$ cat src/rtl/hdub_core_logic_gate_sweeper.sv
// hdub_core_logic_gate_sweeper
//
// Stimulus-and-check engine for the logic gate stage. Each accepted start
// steps through all 8 input vectors. Every vector is held for SETTLE_CYCLES
// cycles, then checked for one cycle. The engine checks the AND/OR/XOR/NOT
// outputs against their truth tables and accumulates a pass/fail summary.
//
// Ports:
//   clk, rst                 clock (rising edge), async active-high reset
//   start, abort             begin a sweep (IDLE/DONE only), cancel a running sweep
//   lhs, rhs, operand        gate drives; {operand, lhs, rhs} is the vector index
//   and_result .. not_result gate outputs under test (combinational on the drives)
//   busy, done, pass         sweep status; pass = done with zero mismatches
//   err_count                total gate mismatches in the sweep (0..32)
//   fail_mask                sticky per-gate fail flags {NOT, XOR, OR, AND}
//   first_fail_valid/_vec    vector index of the first mismatch
module hdub_core_logic_gate_sweeper #(
  parameter int SETTLE_CYCLES = 1
) (
  input  logic       clk,
  input  logic       rst,
  input  logic       start,
  input  logic       abort,
  output logic       lhs,
  output logic       rhs,
  output logic       operand,
  input  logic       and_result,
  input  logic       or_result,
  input  logic       xor_result,
  input  logic       not_result,
  output logic       busy,
  output logic       done,
  output logic       pass,
  output logic [5:0] err_count,
  output logic [3:0] fail_mask,
  output logic       first_fail_valid,
  output logic [2:0] first_fail_vec
);

  if (SETTLE_CYCLES < 1 || SETTLE_CYCLES > 255) begin : g_bad_settle
    $error("SETTLE_CYCLES must be in 1..255");
  end

  localparam logic [7:0] SETTLE_RELOAD = 8'(SETTLE_CYCLES - 1);

  typedef enum logic [1:0] {
    S_IDLE,
    S_SETTLE,
    S_CHECK,
    S_DONE
  } state_t;

  state_t     state, state_next;
  logic [7:0] settle_cnt;
  logic       accept_start;
  logic       do_abort;
  logic       do_check;
  logic [2:0] vec;
  logic [3:0] expected;
  logic [3:0] observed;
  logic [3:0] mismatch;
  logic [2:0] mismatch_count;

  // The drive registers are the vector index. This avoids a separate vec
  // register that could disagree with what the gates actually see.
  assign vec = {operand, lhs, rhs};

  // Bit order matches fail_mask: {NOT, XOR, OR, AND}.
  assign expected = {~vec[2], vec[1] ^ vec[0], vec[1] | vec[0], vec[1] & vec[0]};
  assign observed = {not_result, xor_result, or_result, and_result};
  assign mismatch = expected ^ observed;
  assign mismatch_count = {2'b00, mismatch[0]} + {2'b00, mismatch[1]}
                        + {2'b00, mismatch[2]} + {2'b00, mismatch[3]};

  always_comb begin
    // NOTE: every signal written here gets a default first, so no path can leave it unassigned and infer a latch.
    state_next   = state;
    accept_start = 1'b0;
    do_abort     = 1'b0;
    do_check     = 1'b0;
    case (state)
      S_IDLE, S_DONE: begin
        // abort is ignored here but still outranks a coincident start.
        if (start && !abort) begin
          accept_start = 1'b1;
          state_next   = S_SETTLE;
        end
      end
      S_SETTLE: begin
        if (abort) begin
          do_abort   = 1'b1;
          state_next = S_IDLE;
        end else if (settle_cnt == 8'd0) begin
          state_next = S_CHECK;
        end
      end
      S_CHECK: begin
        // An abort in the same cycle discards this vector's comparison.
        if (abort) begin
          do_abort   = 1'b1;
          state_next = S_IDLE;
        end else begin
          do_check   = 1'b1;
          state_next = (vec == 3'd7) ? S_DONE : S_SETTLE;
        end
      end
      default: state_next = S_IDLE;
    endcase
  end

  always_ff @(posedge clk or posedge rst) begin
    // NOTE: sequential state uses non-blocking assignments so every register samples pre-edge values.
    if (rst) state <= S_IDLE;
    else     state <= state_next;
  end

  always_ff @(posedge clk or posedge rst) begin
    if (rst) begin
      settle_cnt       <= 8'd0;
      {operand, lhs, rhs} <= 3'b000;
      busy             <= 1'b0;
      done             <= 1'b0;
      pass             <= 1'b0;
      err_count        <= 6'd0;
      fail_mask        <= 4'd0;
      first_fail_valid <= 1'b0;
      first_fail_vec   <= 3'd0;
    end else if (accept_start) begin
      settle_cnt       <= SETTLE_RELOAD;
      {operand, lhs, rhs} <= 3'b000;
      busy             <= 1'b1;
      done             <= 1'b0;
      pass             <= 1'b0;
      err_count        <= 6'd0;
      fail_mask        <= 4'd0;
      first_fail_valid <= 1'b0;
      first_fail_vec   <= 3'd0;
    end else if (do_abort) begin
      // Statistics keep their partial values; only control and drives drop.
      {operand, lhs, rhs} <= 3'b000;
      busy             <= 1'b0;
      done             <= 1'b0;
    end else if (do_check) begin
      err_count <= err_count + 6'(mismatch_count);
      fail_mask <= fail_mask | mismatch;
      if (mismatch != 4'd0 && !first_fail_valid) begin
        first_fail_valid <= 1'b1;
        first_fail_vec   <= vec;
      end
      if (vec == 3'd7) begin
        busy <= 1'b0;
        done <= 1'b1;
        pass <= (err_count == 6'd0) && (mismatch == 4'd0);
      end else begin
        {operand, lhs, rhs} <= vec + 3'd1;
        settle_cnt          <= SETTLE_RELOAD;
      end
    end else if (state == S_SETTLE && settle_cnt != 8'd0) begin
      settle_cnt <= settle_cnt - 8'd1;
    end
  end

endmodule

$ cat config.mk
export PLATFORM = asap7
export DESIGN_NAME = hdub_core_logic_gate_sweeper
export DESIGN_NICKNAME = d
export VERILOG_FILES = /design/src/rtl/hdub_core_logic_gate_sweeper.sv
export SDC_FILE = /design/constraint.sdc
export NUM_CORES = 1
export LEC_CHECK = 0
export BUFFER_PORTS_ARGS = -buffer_cell BUFx4_ASAP7_75t_R
export CORE_MARGIN = 0.75
export CORE_UTILIZATION = 50
export CORNER = BC
export CTS_CLUSTER_DIAMETER = 15
export DETAILED_ROUTE_END_ITERATION = 8
export GPL_TIMING_DRIVEN = 0
export PLACE_DENSITY = 0.76
export SLEW_MARGIN = 15
export SYNTH_ARGS = -nofsm -noshare
export SYNTH_HDL_FRONTEND = slang
export SYNTH_SLANG_ARGS = --single-unit
$ cat constraint.sdc
# times in ps, capacitances in fF
create_clock -name clk -period 310 [get_ports clk]
set_clock_uncertainty 20 [all_clocks]
set_input_delay 31 -clock clk [delete_from_list [all_inputs] [get_ports clk]]
set_output_delay 31 -clock clk [all_outputs]
set_load 3 [all_outputs]
# Yosys cells after proc, flatten, opt, wreduce, memory -nomap -nowiden
# Index checks and enable logic that the tools add are counted.
# word_totals
wordCells	115
output_inout_bits	20
input_bits	8
register_bits	30
# op_classes
addsub	6
reduce_logical	27
n_mux	55
eq_ne	9
n_bitwise	6
# ops
op	n
8-bit two-way mux	5
1-bit two-way mux	34
6-bit two-way mux	3
3-bit two-way mux	4
4-bit two-way mux	3
2-bit two-way mux	5
3-bit inequality test, second input constant	3
3-bit AND reduction	3
3-bit nonzero test	3
8-bit zero test	1
2-bit AND reduction	4
8-bit nonzero test	1
8-bit by 1-bit subtractor with 8-bit output, second input constant	1
6-bit by 3-bit adder with 6-bit output	1
6-bit zero test	1
2-bit case mux with 3 select lines	1
2-bit nonzero test	3
2-bit equality test, second input constant	2
1-bit logical AND	4
4-bit zero test	1
2-bit inequality test, second input constant	2
4-bit bitwise OR	1
4-bit nonzero test	1
2-bit OR reduction	2
other kinds (13)	14

# Longest topological paths before layout
# Gate-level depths: netlist (run 1).
# logic_depth
ltp_word	9
mapped_depth	12
depth_no_buf	11

# Least setup slack after synthesis (run 1)
# OpenSTA, ideal clock, no wires.
# synth_path
path_type	reg-to-reg
startpoint	reg lhs
endpoint	reg err_count[5]
path_slack_ps	-32.6
period_less_slack_ps	342.6
t_required_ps	275.4
n_path_buf	1
setup_ps	14.6
arrival_ps	307.9
stages_incl_launch_ff	13
path_cell_list	DFFASRHQNx1 BUFx3 XNOR2x2 XNOR2x2 FAx1 INVx1 FAx1 FAx1 INVx1 OR5x1 OR3x1 XNOR2x2 AND2x2
# synth_via
elab_chain_cells	9
word_cells_on_any_way	11
classes_between	add/sub (4); mux (3); bitwise (4)
# synth_rtl
item	line_no	text
start: declaration	24	output logic lhs,
start signal: assignment	155	{operand, lhs, rhs} <= vec + 3'd1;
1-bit AND or 1-bit bitwise OR (tied branches)	69	assign expected = {~vec[2], vec[1] ^ vec[0], vec[1] | vec[0], vec[1] & vec[0]};
4-bit bitwise XOR (*)	71	assign mismatch = expected ^ observed;
1-bit by 1-bit adder with 2-bit output	72	assign mismatch_count = {2'b00, mismatch[0]} + {2'b00, mismatch[1]}
2-bit by 1-bit adder with 3-bit output (*)	73	+ {2'b00, mismatch[2]} + {2'b00, mismatch[3]};
3-bit by 1-bit adder with 3-bit output (*)	73	
6-bit by 3-bit adder with 6-bit output (*)	144	err_count <= err_count + 6'(mismatch_count);
6-bit two-way mux (*)	143	end else if (do_check) begin
6-bit two-way mux (*)	138	end else if (do_abort) begin
6-bit two-way mux (*)	128	end else if (accept_start) begin
end signal: assignment	144	
end: declaration	34	output logic [5:0] err_count,
# Mark *: on every way between the ends. The rest lies on a longest branch, timed or not. The select of a mux whose other input is x is not followed.
# A chain may end at the register's enable or synchronous reset.

# Worst setup path after layout (run 1)
# Ends and elaborated chain as after synthesis.

==> metrics.md, run 1 <==
| Metric | Value |
|---|---|
| Hold_sp | start |
| Yosys Warn Count | 1 |
| Congestion Overflow GR | 0 |
| Commonest cells after routing, fill and taps aside | 35 x INVx1, 30 x DFFASRHQNx1, 30 x TIEHIx1, 27 x BUFx4, 16 x AO21x1 |
| Fmax | around 2900 MHz |
| RSZ-0062 raised after global routing | yes |
| Root Buffer | BUFx2 |
| Maximum VDD drop | between 4000 and 5000 uV |
| Routed wire length | about 460 um |
| Yosys cell types | 31 |
| Starting Density | 51.5% |
| # setup viols final | 3 |
| Violated checks | setup timing |
| Core ar. | between 50 and 60 um2 |
| Period utilization | 111% |
| # nets final | 264 |
| Post-synth top area cell | DFFASRHQNx1 |
| R2R Path End | err_count[5]$_DFFE_PP0P_ |
| Clock Sink Count | 30 |
| Synth Flop Type | DFFASRHQNx1 |
| Syn Inst Count | 187 |
| WL M3 | between 200 and 250 um |
| Worst r2r src | lhs$_DFFE_PP0P_ |
| Pre-CTS setup slack | -46.7 ps |
| First-pass DRT Iterations | 4 |
| Synth Register Bits | 30 |
| Vias per std cell | roughly 6 |
| Pleak | 16.2 nW |
| Share of layout cells above drive strength 1 | a little under a third |
| Maximum fanout along the worst path | 2 |
| Slew Viols, Final | 0 |
| Antenna cells | 0 |
| Top delay family on crit path | adder cells |
| Min-delay worst type | in2reg |
| Placement Rows | 26 |
| Seq/Total Area, Yosys | a little over two fifths |
| Die area | about 76 um2 |
| Setup TNS Final | -80.6 ps |
| CP cell instances | XNOR2x2, XNOR2x2, FAx1, INVx1, FAx1, FAx1, INVx1, OR5x1, OR3x1, XNOR2x2, AND2x2 |
| Reg area | around 11 um2 |
| Skew-Pair Late Insertion Delay | about 35 ps |
| Yosys top cell area share | ~44% |
| Top cells by area, synth | DFFASRHQNx1 44%, INVx1 5.9%, AO21x1 5.4% |
| Die height | ~8.7 um |
| CTS tree | built |
| Slowest-stage cell, CP | DFFASRHQNx1 |
| Netlist Area Pre-Place | 26.0 um2 |
| Worst-Margin Slew | about 180 ps |
| Relative slew slack | around 43% |
| Pwr Density | about 25000 mW/mm2 |
| Via count of the first global-routing pass | between 1500 and 2000 |
| Port bufs | 27 |
| Hold Fails Final Rpt | 0 |
| Vias post-DR | ~1900 |
| CTS clk-pin slew, worst paths | 19 ps |
| Area of the multi-input gates | between 10 and 15 um2 |
| Min Tclk post-route | about 340 ps |
| CP max stage delay | between 40 and 50 ps |
| Asr flop ratio synth | 100% |
| Worst Setup Start Kind | register |
| M2 WL | between 150 and 200 um |
| Max-Cap Viols | 0 |
| DR WL M4 | about 43 um |
| Critical Path AT | 347 ps |
| Fill cells | approximately 300 |
| Final GP Congestion | between 0.5 and 0.6 |
| Residual DRC count | 0 |
| Critical Path RT | around 310 ps |
| Clock H-tree levels | 2 |
| Drt wl/cell | approximately 1.5 um |
| DR iter-0 viols | 45 |
| First-pass GRT wire length | a little under 800 um |
| Die width | roughly 8.7 um |
| Cell count of the worst hold path | 3 |
| CP Class | reg2reg |
| Leading cell type in the layout, fill and taps excluded | INVx1 |
| Post-CTS sizing | 0 |
| Status | complete, but fails checks |
| Top Ports | 28 |
| Crit end category | register |
| Crit path buffers/inverters | 2 |
| CTS Buffer Depth | 2 |
| Syn-to-layout area delta | 24.3% |
| Largest net degree at the start of global routing | 31 |
| Post-route ant nets | 0 |
| Setup ws final | -34.3 ps |
| Worst R2R Setup Slack | -34 ps |
| DP Wirelength | 345 um |
| GRT Overall Usage | around 8.0% |
| Synthesized area per cell | approximately 0.14 um2 |
| Worst reg2reg path depth | 11 |
| Hold EP | busy$_DFFE_PP0P_ |
| Num CTS Buffers | 5 |
where the power goes:
part           leakage [nW]  switching [mW]  total [mW]  internal [mW]
registers              3.21          0.0450       0.236          0.191
logic                  12.7           0.260       0.506          0.246
clock network         0.304          0.0451      0.0750         0.0299
registers in the layout (all words and copies together), names as in the netlist:
register	count
busy	1
state	2
first_fail_valid	1
pass	1
operand	1
rhs	1
fail_mask	4
done	1
err_count	6
lhs	1
first_fail_vec	3
settle_cnt	8
worst max-delay path by stage:
stage | startpoint | endpoint | cells after the start
finish | lhs$_DFFE_PP0P_ | err_count[5]$_DFFE_PP0P_ | 11
global route | lhs$_DFFE_PP0P_ | err_count[5]$_DFFE_PP0P_ | 11
CTS | lhs$_DFFE_PP0P_ | err_count[5]$_DFFE_PP0P_ | 12
detailed placement | lhs$_DFFE_PP0P_ | err_count[5]$_DFFE_PP0P_ | 12
global placement | lhs$_DFFE_PP0P_ | err_count[5]$_DFFE_PP0P_ | 12
floorplan | lhs$_DFFE_PP0P_ | err_count[5]$_DFFE_PP0P_ | 12
worst min-delay path: stages:
cell and delay, ps:
BUFx4 17, AND3x1 14, AO21x1 13
final cells by class:
type,instances,share of cell area (%)
Clock buffer,7,1.58
Tie cell,30,4.07
Multi-Input combinational cell,115,38.9
Timing Repair Buffer,31,9.62
Inverter,35,4.74
Tap cell,52,4.70
Sequential cell,30,35.2
Buffer,5,1.17
through the flow:
step                power (mW)  area [um2]  instances  util (%)  hold WS (ps)
floorplan                0.646        27.2        216         -          14.9
global placement         0.735        31.5        295      62.5          16.5
detailed placement       0.738        31.5        295      62.5          16.4
CTS                      0.821        32.4        306      64.2          6.93
global route             0.851        32.3        305      64.0          6.53
finish                   0.817        32.3        305      64.0          7.04
metal layers:
layer | global-route usage [%] | up-vias | share of wire [%]
M1 | - | 721 | -
M2 | 18.8 | 1035 | 39
M3 | 14.9 | 100 | 48
M4 | 2.16 | 22 | 9.4
M5 | 3.30 | 0 | 3.5
M6 | 0 | 0 | 0
M7 | 0 | - | 0
Yosys cell counts, drive strengths merged, types with 2 or more instances:
library cell  count
NAND2            14
OA211             5
AOI21             4
OAI22             3
FA                3
AND3             11
OR3               9
AO32              3
AO21             16
AND2             11
AND4              7
OAI21             7
AOI211            2
XNOR2             7
BUF               6
INV              35
DFFASRHQN        30
OA21              3
kinds of logic after synthesis:
family / share of synthesized area (%)
flops: 43.8
xor+xnor: 4.94
compound gates: 20.3
buf+inv: 7.70
simple gates: 20.2
other cells: 0.169
fa+ha+maj: 2.87
what timing repair did:
item                       in CTS  in global routing
setup endpoints to repair       3                  4
pin swaps                       5                  7
setup buffers                   4                  0
hold buffers                    0                  0
Note: power is estimated with default switching activity, not from simulation.
==> inputs of run 2 (changes only) <==
--- a/config.mk
+++ b/config.mk
@@ -9,10 +9,10 @@
 export CORE_MARGIN = 0.75
 export CORE_UTILIZATION = 50
 export CORNER = BC
-export CTS_CLUSTER_DIAMETER = 15
+export CTS_CLUSTER_DIAMETER = 30
 export DETAILED_ROUTE_END_ITERATION = 8
 export GPL_TIMING_DRIVEN = 0
-export PLACE_DENSITY = 0.76
+export PLACE_DENSITY = 0.73
 export SLEW_MARGIN = 15
 export SYNTH_ARGS = -nofsm -noshare
 export SYNTH_HDL_FRONTEND = slang
==> constraint.sdc (replaced) <==
# times in ps, capacitances in fF
create_clock -name clk -period 350 [get_ports clk]
set_clock_uncertainty 20 [all_clocks]
set_input_delay 35 -clock clk [delete_from_list [all_inputs] [get_ports clk]]
set_output_delay 35 -clock clk [all_outputs]
set_load 3 [all_outputs]
==> run 2 against run 1 <==
Critical path type unchanged. The flow now finishes without violations. Largest power group unchanged. Flip-flop and latch count is the same. Die area stayed put. Combinational power decreased by 12%. Hold slack gained 3.3 ps. Clock-buffer cell count increased by 1. Critical endpoint unchanged. Register-to-register slack better by 42 ps.
==> metrics.md, run 2 (same netlist as run 1, synthesis figures left out) <==
| Metric | Value |
|---|---|
| Status | finished, final reports clean |
| Commonest cells after routing, fill and taps aside | 35 x INVx1, 30 x DFFASRHQNx1, 30 x TIEHIx1, 27 x BUFx4, 16 x AO21x1 |
| Biggest register | settle_cnt |
| Syn-to-layout area delta | 25.5% |
| Worst Setup Start Kind | register |
| Maximum fanout along the worst path | 3 (+1) |
| CTS tree | built |
| Core ar. | 50.4 um2 (unchanged) |
| RSZ-0062 raised after global routing | yes |
| Hold EP | busy$_DFFE_PP0P_ |
| Worst R2R Setup Slack | 7 ps (+42 ps) |
| Min Tclk post-route | 343 ps (-1.74 ps) |
| Hold Fails Final Rpt | 0 (unchanged) |
| Crit end category | register |
| Worst-Margin Slew | 187 ps (+3.25 ps) |
| Max-Cap Viols | 0 (unchanged) |
| Antenna cells | 0 (unchanged) |
| Worst reg2reg path depth | 11 (unchanged) |
| Cell count of the worst hold path | 3 (unchanged) |
| Max reg flops | 8 (unchanged) |
| Starting Density | 51.5% (unchanged) |
| GRT Overall Usage | 7.91% (-0.091 points) |
| # nets final | 263 (-0.38%) |
| Port bufs | 27 (unchanged) |
| Setup ws final | 7.44 ps (+41.7 ps) |
| Die height | 8.70 um (unchanged) |
| PnR Total Power | 754 uW (-7.7%) |
| Worst r2r src | lhs$_DFFE_PP0P_ |
| Biggest regs | settle_cnt x8, err_count x6, fail_mask x4 |
| Period utilization | 97.9% (-13 points) |
| CTS Hold Bufs | 0 (unchanged) |
| Vias post-DR | 1841 (-2.0%) |
| Slew Viols, Final | 0 (unchanged) |
| Num CTS Buffers | 5 (unchanged) |
| Post-route ant nets | 0 (unchanged) |
| Final Non-Filler Cells | 305 (unchanged) |
| Dpl cells | 295 (unchanged) |
| Via count of the first global-routing pass | 1794 (+1.9%) |
| Maximum VDD drop | 3950 uV (-17%) |
| Residual DRC count | 0 (unchanged) |
| DR iter-0 viols | 44 (-2.2%) |
| Pwr Density | 23200 mW/mm2 (-8.5%) |
| Min-delay worst type | in2reg |
| Placement Rows | 26 (unchanged) |
| Pre-CTS setup slack | -4.20 ps (+42.5 ps) |
| Reg area | 11.4 um2 (unchanged) |
| Hold_sp | start |
| Area of the multi-input gates | 12.5 um2 (unchanged) |
| Root Buffer | BUFx2 |
| Fill cells | 283 (-4.7%) |
| Drt wl/cell | 1.50 um (-0.22%) |
| CTS clk-pin slew, worst paths | 20 ps (about the same) |
| Die area | 75.8 um2 (unchanged) |
| Hold_ws | 10.4 ps (+3.33 ps) |
| R2R Path End | err_count[5]$_DFFE_PP0P_ |
| Leading cell type in the layout, fill and taps excluded | INVx1 |
| Post-CTS sizing | 0 (unchanged) |
| Worst Setup SP | lhs$_DFFE_PP0P_ |
| Critical Path AT | 346 ps (about the same) |
| Pleak | 16.4 nW (+1.4%) |
| First-pass DRT Iterations | 4 (unchanged) |
| CP cell instances | XNOR2x2, XNOR2x2, FAx1, INVx1, FAx1, FAx1, INVx1, OR5x1, OR3x1, XNOR2x2, AND2x2 |
| Largest net degree at the start of global routing | 31 (unchanged) |
| Clock Sink Count | 30 (unchanged) |
| DP Wirelength | 340 um (-1.4%) |
| Clock H-tree levels | 2 (unchanged) |
| CTS Buffer Depth | 2 (unchanged) |
| Share of layout cells above drive strength 1 | 30.0% (unchanged) |
| Congestion Overflow GR | 0 (unchanged) |
| # setup viols final | 0 (-3) |
| Die width | 8.70 um (unchanged) |
| Skew-Pair Late Insertion Delay | 37 ps (about the same) |
| CP Class | reg2reg |
| Top Ports | 28 (unchanged) |
| Vias per std cell | 6.04 (-2.0%) |
| Fmax | 2920 MHz (+0.51%) |
| Relative slew slack | 41.6% (-1.0 points) |
| CP max stage delay | 52 ps (+2 ps) |
| Slowest-stage cell, CP | DFFASRHQNx1 |
| Critical Path RT | 354 ps (+41 ps) |
| Routed wire length | 456 um (-0.22%) |
| Final GP Congestion | 0.517 (-0.62%) |
| First-pass GRT wire length | 771 um (-0.39%) |
## run 2: changes by cell type in the layout (fill, tap and decap cells not counted)
cell / change
BUFx8: +3
BUFx2: -2
BUFx3: -1
## run 2: metrics by stage
step | util [%] | TNS, ps | instance area, um2
finish | 64.6 | 0 | 32.6
global route | 64.6 | -3.82 | 32.6
CTS | 64.7 | 0 | 32.6
detailed placement | 62.5 | -4.20 | 31.5
global placement | 62.5 | -4.48 | 31.5
floorplan | - | 0 | 27.2
## run 2: worst max path at each step
stage	to	cells after the start
final	err_count[5]$_DFFE_PP0P_	11
after global routing	err_count[5]$_DFFE_PP0P_	12
after CTS	err_count[5]$_DFFE_PP0P_	12
after global placement	err_count[5]$_DFFE_PP0P_	12
after floorplan	err_count[5]$_DFFE_PP0P_	12
after detailed placement	err_count[5]$_DFFE_PP0P_	12
## run 2: report_power, final
group	switching, mW	total, mW	internal (mW)
sequential	0.0412	0.211	0.169
clock	0.0430	0.100	0.0574
combinational	0.228	0.443	0.216
## run 2: timing repair
| item | 4_1_cts | 5_1_grt |
|---|---|---|
| setup endpoints to repair | 1 | 1 |
| setup buffers | 3 | 0 |
| pin swaps | 4 | 7 |
## run 2: area by class of cell
type | instances | area share (%)
multi-input combinational | 115 | 38.5
tie | 30 | 4.03
tap | 52 | 4.66
inverter | 35 | 4.70
clock buffer | 8 | 2.73
timing repair buffer | 30 | 9.27
buffer | 5 | 1.16
sequential | 30 | 34.9
## run 2: layer usage
metal / part of all wire (%) / global-route usage (%) / vias to the layer above / routed length [um]
M1: - / - / 719 / -
M3: 47 / 14.8 / 85 / 215
M6: 0 / 0 / 0 / 0
M5: 3.3 / 2.78 / 0 / 15
M2: 41 / 18.2 / 1017 / 186
M4: 8.6 / 2.97 / 20 / 39
M7: 0 / 0 / - / 0
## run 2: critical path: cells and delay by family, from the launching register on
kind / cells / cell delay [ps]
xor+xnor: 3 / 77
fa+ha+maj: 3 / 83
buf+inv: 2 / 23
flops: 1 / 51
simple gates: 3 / 75
==> inputs of run 3 (changes only) <==
--- a/config.mk
+++ b/config.mk
@@ -5,14 +5,14 @@
 export SDC_FILE = /design/constraint.sdc
 export NUM_CORES = 1
 export LEC_CHECK = 0
-export BUFFER_PORTS_ARGS = -buffer_cell BUFx4_ASAP7_75t_R
 export CORE_MARGIN = 0.75
 export CORE_UTILIZATION = 50
 export CORNER = BC
 export CTS_CLUSTER_DIAMETER = 30
 export DETAILED_ROUTE_END_ITERATION = 8
+export DONT_BUFFER_PORTS = 1
 export GPL_TIMING_DRIVEN = 0
-export PLACE_DENSITY = 0.73
+export PLACE_DENSITY = 0.69
 export SLEW_MARGIN = 15
 export SYNTH_ARGS = -nofsm -noshare
 export SYNTH_HDL_FRONTEND = slang
==> run 3 against run 2 <==
Combinational power shrank 9.0%. Sequential share of layout area grew 3.0 points. Critical path type unchanged. Register-to-register slack improved by 2 ps. Highest routed layer unchanged.
==> metrics.md, run 3 (same netlist as run 1, synthesis figures left out) <==
| Metric | Value |
|---|---|
| Biggest regs | settle_cnt x8, err_count x6, fail_mask x4 |
| Pwr Density | 23700 mW/mm2 (+2.5%) |
| Critical Path RT | 354 ps (about the same) |
| Vias post-DR | 1790 (-2.8%) |
| Starting Density | 51.5% (unchanged) |
| Share of layout cells above drive strength 1 | 22.7% (-7.3 points) |
| Maximum fanout along the worst path | 2 (-1) |
| Pleak | 14.3 nW (-13%) |
| Area of the multi-input gates | 12.5 um2 (unchanged) |
| Die height | 8.70 um (unchanged) |
| Antenna cells | 0 (unchanged) |
| Core ar. | 50.4 um2 (unchanged) |
| Min Tclk post-route | 340 ps (-2.35 ps) |
| Worst Setup Start Kind | register |
| Num CTS Buffers | 5 (unchanged) |
| Largest net degree at the start of global routing | 31 (unchanged) |
| Final GP Congestion | 0.543 (+5.0%) |
| Max reg flops | 8 (unchanged) |
| First-pass DRT Iterations | 4 (unchanged) |
| M2 Use GR | 18.3% (+0.12 points) |
| CTS clk-pin slew, worst paths | 22 ps (about the same) |
| Die width | 8.70 um (unchanged) |
| Slew Viols, Final | 0 (unchanged) |
| Pre-CTS setup slack | -6.10 ps (-1.91 ps) |
| Slowest-stage cell, CP | DFFASRHQNx1 |
| # nets final | 239 (-9.1%) |
| CP max stage delay | 47 ps (-4 ps) |
| CTS tree | built |
| Via count of the first global-routing pass | 1686 (-6.0%) |
| Syn-to-layout area delta | 15.6% |
| Critical Path AT | 345 ps (-2 ps) |
| Skew-Pair Late Insertion Delay | 37 ps (about the same) |
| Fmax | 2940 MHz (+0.69%) |
| Commonest cells after routing, fill and taps aside | 35 x INVx1, 30 x DFFASRHQNx1, 30 x TIEHIx1, 16 x AO21x1, 14 x NAND2x1 |
| Residual DRC count | 0 (unchanged) |
| Setup TNS Final | 0 ps (unchanged) |
| Fill cells | 301 (+6.4%) |
| Worst-Margin Slew | 184 ps (-2.40 ps) |
| Congestion Overflow GR | 0 (unchanged) |
| # setup viols final | 0 (unchanged) |
| Clock Sink Count | 30 (unchanged) |
| Vias per std cell | 6.37 (+5.5%) |
| DR iter-0 viols | 37 (-16%) |
| M3 Resource Use GR | 15.6% (+0.83 points) |
| GRT busiest layer | M2 |
| First-pass GRT wire length | 778 um (+0.91%) |
| Port bufs | 0 (-100%) |
| Min-delay worst type | in2reg |
| Maximum VDD drop | 4060 uV (+2.8%) |
| M4 Usage GRT | 3.08% (+0.11 points) |
| Leading cell type in the layout, fill and taps excluded | INVx1 |
| CP cell instances | XNOR2x2, XNOR2x2, FAx1, INVx1, FAx1, FAx1, INVx1, OR5x1, OR3x1, XNOR2x2, AND2x2 |
| Die area | 75.8 um2 (unchanged) |
| Drt wl/cell | 1.67 um (+11%) |
| Placement Rows | 26 (unchanged) |
| CP Class | reg2reg |
| Post-CTS sizing | 0 (unchanged) |
| Max-Cap Viols | 0 (unchanged) |
| DP Wirelength | 353 um (+3.7%) |
| Top Ports | 28 (unchanged) |
| Post-route ant nets | 0 (unchanged) |
| Crit end category | register |
| Reg area | 11.4 um2 (unchanged) |
| GRT Overall Usage | 8.09% (+0.18 points) |
| Hold Fails Final Rpt | 0 (unchanged) |
| Setup ws final | 9.78 ps (+2.35 ps) |
| Biggest register | settle_cnt |
| RSZ-0062 raised after global routing | no |
| Period utilization | 97.2% (-0.67 points) |
| Relative slew slack | 42.4% (+0.75 points) |
| Routed wire length | 468 um (+2.6%) |
| Root Buffer | BUFx2 |
| CTS Buffer Depth | 2 (unchanged) |
| Status | finished, final reports clean |
| Clock H-tree levels | 2 (unchanged) |
[run 3: worst paths after layout]
path / start / endpoint / slack, ps / cells past startpoint
worst min register to register: settle_cnt[7]$_DFFE_PP0P_ / settle_cnt[7]$_DFFE_PP0P_ / 18 / 1
worst max-delay path: lhs$_DFFE_PP0P_ / err_count[5]$_DFFE_PP0P_ / 10 / 11
max in group asynchronous: rst / state[0]$_DFFE_PP0P_ / 272 / 1
worst min-delay path: start / busy$_DFFE_PP0P_ / 2 / 3
min in group asynchronous: rst / err_count[3]$_DFFE_PP0P_ / 11 / 1
worst max register to register: lhs$_DFFE_PP0P_ / err_count[5]$_DFFE_PP0P_ / 10 / 11
[run 3: area by class of cell]
cell class / count / area share (%)
Tap cell: 52 / 5.06
Sequential cell: 30 / 37.9
Multi-Input combinational cell: 115 / 41.8
Timing Repair Buffer: 6 / 1.65
Inverter: 35 / 5.10
Clock buffer: 8 / 2.82
Buffer: 5 / 1.26
Tie cell: 30 / 4.38
[run 3: where the power goes]
| group | leakage, nW | switching (mW) | internal [mW] |
|---|---|---|---|
| sequential | 3.21 | 0.0404 | 0.169 |
| combinational | 10.4 | 0.223 | 0.179 |
| clock | 0.641 | 0.0449 | 0.0547 |
| total | 14.3 | 0.309 | 0.404 |
[run 3: critical path, delay by kind of cell (launching register included)]
family | cells | cell delay, ps
AND/OR/NAND/NOR | 3 | 75
XOR/XNOR | 3 | 76
adder cells (fa/ha/maj) | 3 | 84
buffers and inverters | 2 | 23
flip-flops | 1 | 47
[run 3: metrics by stage]
stage                     utilization (%)  total power, mW  cells  instance area, um2  hold slack, ps
after CTS                            59.5            0.711    281                30.0            2.09
after global placement               57.0            0.601    268                28.7            16.6
after detailed placement             57.0            0.608    268                28.7            17.6
after global routing                 59.5            0.738    281                30.0            2.08
final                                59.5            0.712    281                30.0            2.30
after floorplan                         -            0.572    216                27.2            14.9
[run 3: repair_timing]
| action | 4_1_cts | 5_1_grt |
|---|---|---|
| pin swaps | 4 | 6 |
| endpoints found under the hold margin | 6 | 0 |
| gates cloned | 0 | 0 |
| setup endpoints to repair | 1 | 1 |
| hold buffers | 2 | 0 |
| setup buffers | 3 | 1 |
[run 3: per-layer routing]
layer,wire [um],up-vias
M7,0,-
M6,0,0
M5,15,0
M4,40,20
M3,223,94
M2,188,1005
M1,-,671
